<file path="src/rtl/cpu_oci_access_sched.sv">
// cpu_oci_access_sched: shares one debug RAM port between CPU accesses and JTAG OCI commands.
// Define OCI_SCHED_STARVE_GUARD_EN to bound how long a pending JTAG command can be starved by the CPU.

module cpu_oci_access_sched #(
   parameter int ADDR_W       = 8,
   parameter int STARVE_LIMIT = 4
) (
   input  logic              clk,
   input  logic              reset_n,
   input  logic [37:0]       jdo,
   input  logic              take_action_ocimem_a,
   input  logic              take_no_action_ocimem_a,
   input  logic              take_action_ocimem_b,
   input  logic              jtag_ovr_clr,
   input  logic              cpu_req,
   input  logic              cpu_we,
   input  logic [ADDR_W-1:0] cpu_addr,
   input  logic [31:0]       cpu_wdata,
   output logic              cpu_gnt,
   output logic              cpu_rvalid,
   output logic [31:0]       cpu_rdata,
   output logic [ADDR_W-1:0] mem_addr,
   output logic [31:0]       mem_wdata,
   output logic              mem_we,
   output logic              mem_re,
   input  logic [31:0]       mem_rdata,
   output logic [31:0]       jtag_rdata,
   output logic              jtag_busy,
   output logic              jtag_overrun
);

   typedef enum logic [1:0] {IDLE, JACC, JRD, CACC} state_t;

   localparam logic [ADDR_W-1:0] ADDR_ONE = ADDR_W'(1);

   state_t            state;
   state_t            state_next;
   logic              jtag_pend;
   logic              jtag_wr;
   logic [ADDR_W-1:0] jtag_addr;
   logic [31:0]       jtag_wdata;
   logic              strobe_any;
   logic              strobe_accept;
   logic              strobe_drop;
   logic              grant_jtag;
   logic              grant_cpu;
   logic              jtag_done;
   logic              jtag_ok;
   logic              unused_jdo;

   assign unused_jdo    = ^{jdo[37:35], jdo[2:0]};
   assign strobe_any    = take_action_ocimem_a | take_no_action_ocimem_a | take_action_ocimem_b;
   assign strobe_accept = strobe_any & ~jtag_pend;
   assign strobe_drop   = strobe_any & jtag_pend;
   assign jtag_busy     = jtag_pend;
   assign cpu_rdata     = mem_rdata;

`ifdef OCI_SCHED_STARVE_GUARD_EN
   localparam int STARVE_W = $clog2(STARVE_LIMIT + 1);
   localparam logic [STARVE_W-1:0] STARVE_MAX = STARVE_W'(STARVE_LIMIT);

   logic [STARVE_W-1:0] starve_cnt;

   // JTAG yields to the CPU until the CPU has been served STARVE_LIMIT times in a row
   assign jtag_ok = !cpu_req || (starve_cnt == STARVE_MAX);

   always_ff @(posedge clk) begin
      if (!reset_n) begin
         starve_cnt <= '0;
      end else if (grant_jtag) begin
         starve_cnt <= '0;
      end else if (grant_cpu && jtag_pend && (starve_cnt != STARVE_MAX)) begin
         starve_cnt <= starve_cnt + STARVE_W'(1);
      end
   end
`else
   assign jtag_ok = !cpu_req;
`endif

   always_ff @(posedge clk) begin
      if (!reset_n) begin
         state <= IDLE;
      end else begin
         state <= state_next;
      end
   end

   always_comb begin
      state_next = state;
      grant_jtag = 1'b0;
      grant_cpu  = 1'b0;
      jtag_done  = 1'b0;
      case (state)
         IDLE: begin
            if (jtag_pend && jtag_ok) begin
               grant_jtag = 1'b1;
               state_next = JACC;
            end else if (cpu_req) begin
               grant_cpu  = 1'b1;
               state_next = CACC;
            end
         end
         JACC: begin
            if (jtag_wr) begin
               jtag_done  = 1'b1;
               state_next = IDLE;
            end else begin
               state_next = JRD;
            end
         end
         JRD: begin
            jtag_done  = 1'b1;
            state_next = IDLE;
         end
         CACC: begin
            state_next = IDLE;
         end
         default: begin
            state_next = IDLE;
         end
      endcase
   end

   // Pending JTAG command: jdo is only valid during the strobe, so write data is captured here
   always_ff @(posedge clk) begin
      if (!reset_n) begin
         jtag_pend    <= 1'b0;
         jtag_wr      <= 1'b0;
         jtag_addr    <= '0;
         jtag_wdata   <= '0;
         jtag_rdata   <= '0;
         jtag_overrun <= 1'b0;
      end else begin
         if (strobe_accept) begin
            jtag_pend  <= 1'b1;
            jtag_wr    <= take_action_ocimem_b & ~take_action_ocimem_a & ~take_no_action_ocimem_a;
            jtag_wdata <= jdo[34:3];
            if (take_action_ocimem_a) begin
               jtag_addr <= jdo[ADDR_W+16:17];
            end
         end else if (jtag_done) begin
            jtag_pend <= 1'b0;
            jtag_addr <= jtag_addr + ADDR_ONE;
         end
         if (state == JRD) begin
            jtag_rdata <= mem_rdata;
         end
         if (strobe_drop) begin
            jtag_overrun <= 1'b1;
         end else if (jtag_ovr_clr) begin
            jtag_overrun <= 1'b0;
         end
      end
   end

   // RAM port is registered so the strobes line up exactly with the JACC/CACC cycle
   always_ff @(posedge clk) begin
      if (!reset_n) begin
         mem_addr   <= '0;
         mem_wdata  <= '0;
         mem_we     <= 1'b0;
         mem_re     <= 1'b0;
         cpu_gnt    <= 1'b0;
         cpu_rvalid <= 1'b0;
      end else begin
         mem_we     <= (grant_jtag & jtag_wr) | (grant_cpu & cpu_we);
         mem_re     <= (grant_jtag & ~jtag_wr) | (grant_cpu & ~cpu_we);
         cpu_gnt    <= grant_cpu;
         cpu_rvalid <= (state == CACC) & mem_re;
         if (grant_jtag) begin
            mem_addr  <= jtag_addr;
            mem_wdata <= jtag_wdata;
         end else if (grant_cpu) begin
            mem_addr  <= cpu_addr;
            mem_wdata <= cpu_wdata;
         end
      end
   end

endmodule

</file>
<file path="config.mk">
export PLATFORM = asap7
export DESIGN_NAME = cpu_oci_access_sched
export DESIGN_NICKNAME = d
export VERILOG_FILES = /design/src/rtl/cpu_oci_access_sched.sv
export SDC_FILE = /design/constraint.sdc
export NUM_CORES = 1
export LEC_CHECK = 0
export ABC_AREA = 1
export BUFFER_PORTS_ARGS = -buffer_cell BUFx2_ASAP7_75t_R
export CAP_MARGIN = 20
export CORE_MARGIN = 1.2
export CORE_UTILIZATION = 53
export CORNER = BC
export CTS_BUF_LIST = BUFx2_ASAP7_75t_R
export CTS_CLUSTER_DIAMETER = 25
export DETAILED_ROUTE_END_ITERATION = 7
export PLACE_DENSITY = 0.95
export SLEW_MARGIN = 20
export SYNTH_ARGS = -nofsm -noshare
export SYNTH_HDL_FRONTEND = slang
export SYNTH_SLANG_ARGS = --single-unit
</file>
<file path="constraint.sdc">
# times in ps, capacitances in fF
create_clock -name clk -period 180 [get_ports clk]
set_input_delay 18 -clock clk [delete_from_list [all_inputs] [get_ports clk]]
set_output_delay 18 -clock clk [all_outputs]
set_load 5 [all_outputs]
</file>
==> results.json, run 1 <==
{
  "place_hpwl_um": 1450,
  "grt_pass1_wl_um": 3460,
  "crit_end": "jtag_rdata[9]$_SDFFE_PN0P_",
  "required_ps": 230,
  "synth_ff_type": "DFFHQNx1",
  "tritoncts": "done",
  "placed_area_um2": 98.5,
  "maxSlewHeadroom": 0.811,
  "num_vias": 8278,
  "worst_setup_path_start_kind": "flop",
  "grt-ovfl-total": 0,
  "ys_ff_latch": 121,
  "rsz0062_at_grt": "yes",
  "worst-r2r-setup-slack_ps": -2,
  "failed_checks": "negative setup slack",
  "row_count": 45,
  "reg2reg_to": "jtag_rdata[9]$_SDFFE_PN0P_",
  "status": "finished with violations",
  "power_density_mw_per_mm2": 23900,
  "cp_max_fo": 33,
  "synth_top_area_share": 0.425,
  "grt_usage": 0.121,
  "cts.clk_slew.worst_paths_ps": 24,
  "initialDrtViolationCount": 155,
  "slew_viol_final": 0,
  "core_area_um2": 152,
  "synthCells": 659,
  "grt_max_degree": 41,
  "cp-startpoint": "state[1]$_SDFFE_PN0P_",
  "die_w_um": 14.9,
  "wl_per_cell_um": 2.09,
  "final_area_um2": 126,
  "wirelength_um": 2690,
  "antennaDiodeCount": 0,
  "drive_gt1_frac": 0.626,
  "synth_top_cell_by_area": "DFFHQNx1",
  "grt_pass1_vias": 7143,
  "endpoint_kind": "flop",
  "hold_class": "input pin to flop",
  "crit_chain": "BUFx3 > NOR2x2 > BUFx6f > INVx1 > BUFx10 > OA21x2 > BUFx2",
  "min_period_ps": 182,
  "min_from": "take_action_ocimem_b",
  "setup_viol": 3,
  "syn_area_um2": 83.0,
  "drt.antenna.violating_nets": 0,
  "yosysMostFrequentCell": "INVx1",
  "layout_setup_ws_ps": -1.79,
  "die-height_um": 14.9,
  "drcViolationCount": 0,
  "fmax_mhz": 5500,
  "netlist_top_cells_count": "INVx1 (131), DFFHQNx1 (121), OA21x2 (117), NAND2x1 (68), AOI21x1 (59)",
  "dp.cells": 924,
  "synth_fp_nets": 777,
  "netlist_top_cells_area": "DFFHQNx1 (42%), OA21x2 (14%), AOI21x1 (8.3%), NAND2x1 (7.2%), INVx1 (6.9%)",
  "clk_path_buf_depth": 2,
  "fin_worst_skew_ps": 4.91,
  "nets": 1304,
  "synth-seq-area-share": 0.425,
  "cts_buffers": 17,
  "worstPathArrival_ps": 231,
  "htree_levels": 4,
  "slowest_stage": "DFFHQNx1",
  "critPathKind": "flop to flop",
  "min_period_over_period": 1.01,
  "worst_pin_slew_ps": 60.6,
  "vias_per_cell": 6.42,
  "place.gp.congestion": 0.548,
  "worstReg2RegStart": "state[1]$_SDFFE_PN0P_",
  "avgSynthCellArea_um2": 0.126,
  "drv_cap": 0,
  "power_uw": 3000,
  "ys_types": 23,
  "cts_root_buf": "BUFx2",
  "initial_utilization": 0.548,
  "vdd_drop_max_mv": 7.22,
  "io_pins": 228,
  "fin_setup_tns_ps": -2.38,
  "reg2regPathDepth": 7,
  "ys_warn_count": 1,
  "clk_latency_ps": 58,
  "final_cells": 1289,
  "async_reset_ff_frac": 0,
  "n_fill_cell": 564,
  "finish.utilization": 0.829,
  "port_buffers": 221,
  "firstDrtPassIters": 4,
  "die_area_um2": 222,
  "leakage_uw": 0.0769,
  "cts.sinks": 121,
  "syn2layout_area_growth_pct": 51.3,
  "hold_viol": 0,
  "slowest_delay_ps": 47
}
[sequential cells by signal (all words and copies together), names as in the netlist]
name / cells
state: 2
jtag_wdata: 32
cpu_rvalid: 1
mem_re: 1
jtag_overrun: 1
mem_wdata: 32
jtag_wr: 1
jtag_rdata: 32
cpu_gnt: 1
mem_addr: 8
mem_we: 1
jtag_busy: 1
jtag_addr: 8
[cells by family after synthesis]
| group | share of synthesized area |
|---|---|
| AND/OR/NAND/NOR | 0.101 |
| AO/OA/AOI/OAI | 0.325 |
| XOR/XNOR | 0.00386 |
| flip-flops | 0.425 |
| buffers and inverters | 0.145 |
[cell usage in the layout (no fill, tap or decap), drive strengths merged, types with 6 or more instances in the layout]
cell,netlist,final
OAI21,13,13
OA21,117,117
INV,133,143
AOI22,39,39
AND2,9,9
DFFHQN,121,121
BUF,72,602
AO21,6,6
AOI21,59,59
NAND2,68,68
NOR2,13,13
[per-stage QoR]
stage | worst slack [ps] | hold slack (ps)
floorplan | 9.01 | 20.3
global placement | 10.9 | 34.0
detailed placement | 10.6 | 34.0
CTS | 2.96 | -28.1
global route | -2.29 | 2.85
finish | -1.79 | 6.03
[report_power, final]
group / internal (uW) / switching (uW)
Combinational: 546 / 644
Sequential: 1180 / 48.9
Clock: 185 / 394
[final cells by class]
class	instances	area [um2]	area share
tap	90	2.62	0.0209
inverter	133	5.93	0.0472
timing repair buffer	580	43.7	0.348
sequential	121	35.3	0.281
clock inverter	10	0.685	0.00545
multi-input combinational	333	35.8	0.285
clock buffer	22	1.60	0.0128
[metal layers]
layer / wire (um) / share of wire / vias to the layer above / track usage
M2: 794 / 0.29 / 4285 / 0.235
M7: 13 / 0.0048 / - / 0
M5: 183 / 0.068 / 10 / 0.0592
M6: 1 / 0.00037 / 8 / 0
M4: 249 / 0.092 / 187 / 0.0351
M1: - / - / 3124 / -
M3: 1450 / 0.54 / 664 / 0.260
[worst min path at each step]
stage / endpoint / cells after the start
2_1_floorplan: mem_we$_SDFF_PN0_ / 1
3_3_place_gp: mem_we$_SDFF_PN0_ / 2
3_5_place_dp: mem_we$_SDFF_PN0_ / 2
4_1_cts: jtag_rdata[26]$_SDFFE_PN0P_ / 2
5_1_grt: jtag_overrun$_SDFFE_PN0P_ / 5
6_report: jtag_overrun$_SDFFE_PN0P_ / 5
[repair_timing]
| item | in CTS | in global routing |
|---|---|---|
| endpoints found under the setup margin | 0 | 23 |
| setup buffers | 0 | 8 |
| hold buffers | 193 | 131 |
| hold endpoints to repair | 118 | 61 |
| resized for setup | 0 | 12 |
[critical path: cells and delay by family (launching register included)]
kind / cells / cell delay (ps)
buffers and inverters: 5 / 87
flip-flops: 1 / 47
AO/OA/AOI/OAI: 1 / 20
AND/OR/NAND/NOR: 1 / 10
(Power assumes the default switching activity.)
==> run 2: changes to the inputs <==
Settings changed: CORE_UTILIZATION 53 to 55, REMOVE_ABC_BUFFERS set to 1.
Clock period 180 ps to 210 ps, I/O delays scaled along.
==> results.json, run 2 (same netlist as run 1, synthesis figures left out) <==
{
  "grt_max_degree": 51,
  "initialDrtViolationCount": 141,
  "clk_latency_ps": 59,
  "place_hpwl_um": 1410,
  "worst_pin_slew_ps": 118,
  "grt_pass1_wl_um": 3410,
  "tritoncts": "done",
  "largestRegisters": "jtag_rdata (32), jtag_wdata (32), mem_wdata (32)",
  "slew_viol_final": 0,
  "grt_pass1_vias": 7287,
  "cts_root_buf": "BUFx2",
  "final_area_um2": 124,
  "drv_cap": 0,
  "wirelength_um": 2560,
  "num_vias": 8178,
  "p_sw_frac": 0.363,
  "wl_per_cell_um": 2.01,
  "slowest_stage": "DFFHQNx1",
  "vias_per_cell": 6.43,
  "hold_viol": 0,
  "layout_commonest_cell": "BUFx2",
  "layout_setup_ws_ps": -0.405,
  "power_frac_clock": 0.189,
  "final_cell_mix": "BUFx2 (565), INVx1 (130), DFFHQNx1 (121)",
  "worst_setup_path_start_kind": "flop",
  "placed_area_um2": 97.7,
  "final_cells": 1271,
  "power_uw": 2540,
  "worstReg2RegStart": "state[1]$_SDFFE_PN0P_",
  "drt.antenna.violating_nets": 0,
  "intPower_uw": 1620,
  "hold_class": "input pin to flop",
  "cts_buffers": 17,
  "grt-ovfl-total": 0,
  "endpoint_kind": "flop",
  "die_w_um": 14.7,
  "cp_max_fo": 40,
  "cpLargestDelayFamily": "buffers and inverters",
  "fin_worst_skew_ps": 5.22,
  "critPathKind": "flop to flop",
  "dp.cells": 915,
  "drive_gt1_frac": 0.618,
  "worstPathArrival_ps": 255,
  "reg2regPathDepth": 7,
  "firstDrtPassIters": 4,
  "rsz0062_at_grt": "no",
  "cp-startpoint": "state[1]$_SDFFE_PN0P_",
  "antennaDiodeCount": 0,
  "crit_buf_inv": 3,
  "crit_chain": "AND2x2 > NAND2x1 > INVx1 > BUFx6f > AOI22x1 > BUFx2 > AOI21x1",
  "min_period_ps": 210,
  "htree_levels": 4,
  "n_fill_cell": 498,
  "pwr-share-comb": 0.396,
  "failed_checks": "negative setup slack",
  "core_area_um2": 145,
  "grt_usage": 0.126,
  "power_density_mw_per_mm2": 20600,
  "initial_utilization": 0.573,
  "die-height_um": 14.7,
  "nets": 1288,
  "min_period_over_period": 1.00,
  "cts.sinks": 121,
  "maxSlewHeadroom": 0.632,
  "finish.utilization": 0.852,
  "leakage_uw": 0.0751,
  "io_pins": 228,
  "clk_path_buf_depth": 2,
  "port_buffers": 221,
  "drcViolationCount": 0,
  "row_count": 44,
  "setup_viol": 1,
  "worst-r2r-setup-slack_ps": -0.4,
  "netSwitchingPower_uw": 922,
  "crit_end": "mem_wdata[30]$_SDFFE_PN0P_",
  "path_depth": 7,
  "syn2layout_area_growth_pct": 48.8,
  "slowest_delay_ps": 50,
  "cts_resized": 0,
  "fmax_mhz": 4750,
  "status": "finished with violations",
  "vdd_drop_max_mv": 6.47,
  "die_area_um2": 216,
  "cts.clk_slew.worst_paths_ps": 25,
  "place.gp.congestion": 0.563,
  "reg2reg_to": "mem_wdata[30]$_SDFFE_PN0P_",
  "required_ps": 255,
  "power_frac_seq": 0.415
}
==> run 2: final cells by class <==
type                    count  area (um2)  share of cell area
well taps                  88        2.57              0.0208
clock inverters            12       0.773             0.00626
inverters                 133        5.89              0.0477
repair buffers            564        41.8               0.338
multi-input cells         333        35.8               0.289
clock buffers              20        1.46              0.0118
flip-flops and latches    121        35.3               0.286
==> run 2: tightest hold or removal path: cells and delay by family <==
kind / cells / cell delay (ps)
buffers and inverters: 3 / 35
and+or+nand+nor: 1 / 10
AOI/OAI and AO/OA: 1 / 9
==> run 2: layer usage <==
metal | wire length (um) | vias up | GRT usage
M7 | 0 | - | 0
M6 | 0 | 0 | 0
M5 | 213 | 0 | 0.0720
M4 | 255 | 212 | 0.0395
M3 | 1370 | 654 | 0.274
M2 | 719 | 4220 | 0.228
M1 | - | 3092 | -
==> run 2: repair_timing <==
item | CTS | global route
hold endpoints to repair | 119 | 58
setup buffers | 0 | 0
hold buffers | 192 | 132
==> run 2: through the flow <==
stage                     setup TNS [ps]  hold slack [ps]  worst slack, ps
final                             -0.405             4.31           -0.405
after global routing                   0            0.586             2.01
after CTS                              0            -25.6             19.9
after detailed placement               0             37.2             26.5
after global placement                 0             37.2             27.0
after floorplan                    -5179             19.8            -84.2
==> run 2: power by group through the flow <==
stage                     registers (uW)  logic [uW]  clock network (uW)
after detailed placement            1090         798                   0
after global placement              1080         792                   0
after CTS                           1050         907                 479
final                               1060        1010                 480
after floorplan                     1080         579                   0
after global routing                1060        1040                 506
==> run 2: how the worst min path moves through the flow <==
stage | startpoint | to | slack [ps] | cells after the start
after floorplan | reset_n | jtag_addr[0]$_SDFFE_PN0P_ | 20 | 2
after global placement | cpu_we | mem_we$_SDFF_PN0_ | 37 | 2
after detailed placement | cpu_we | mem_we$_SDFF_PN0_ | 37 | 2
after CTS | mem_rdata[17] | jtag_rdata[17]$_SDFFE_PN0P_ | -26 | 2
after global routing | jdo[24] | jtag_wdata[21]$_SDFFE_PN0P_ | 0.6 | 5
final | jdo[24] | jtag_wdata[21]$_SDFFE_PN0P_ | 4 | 5
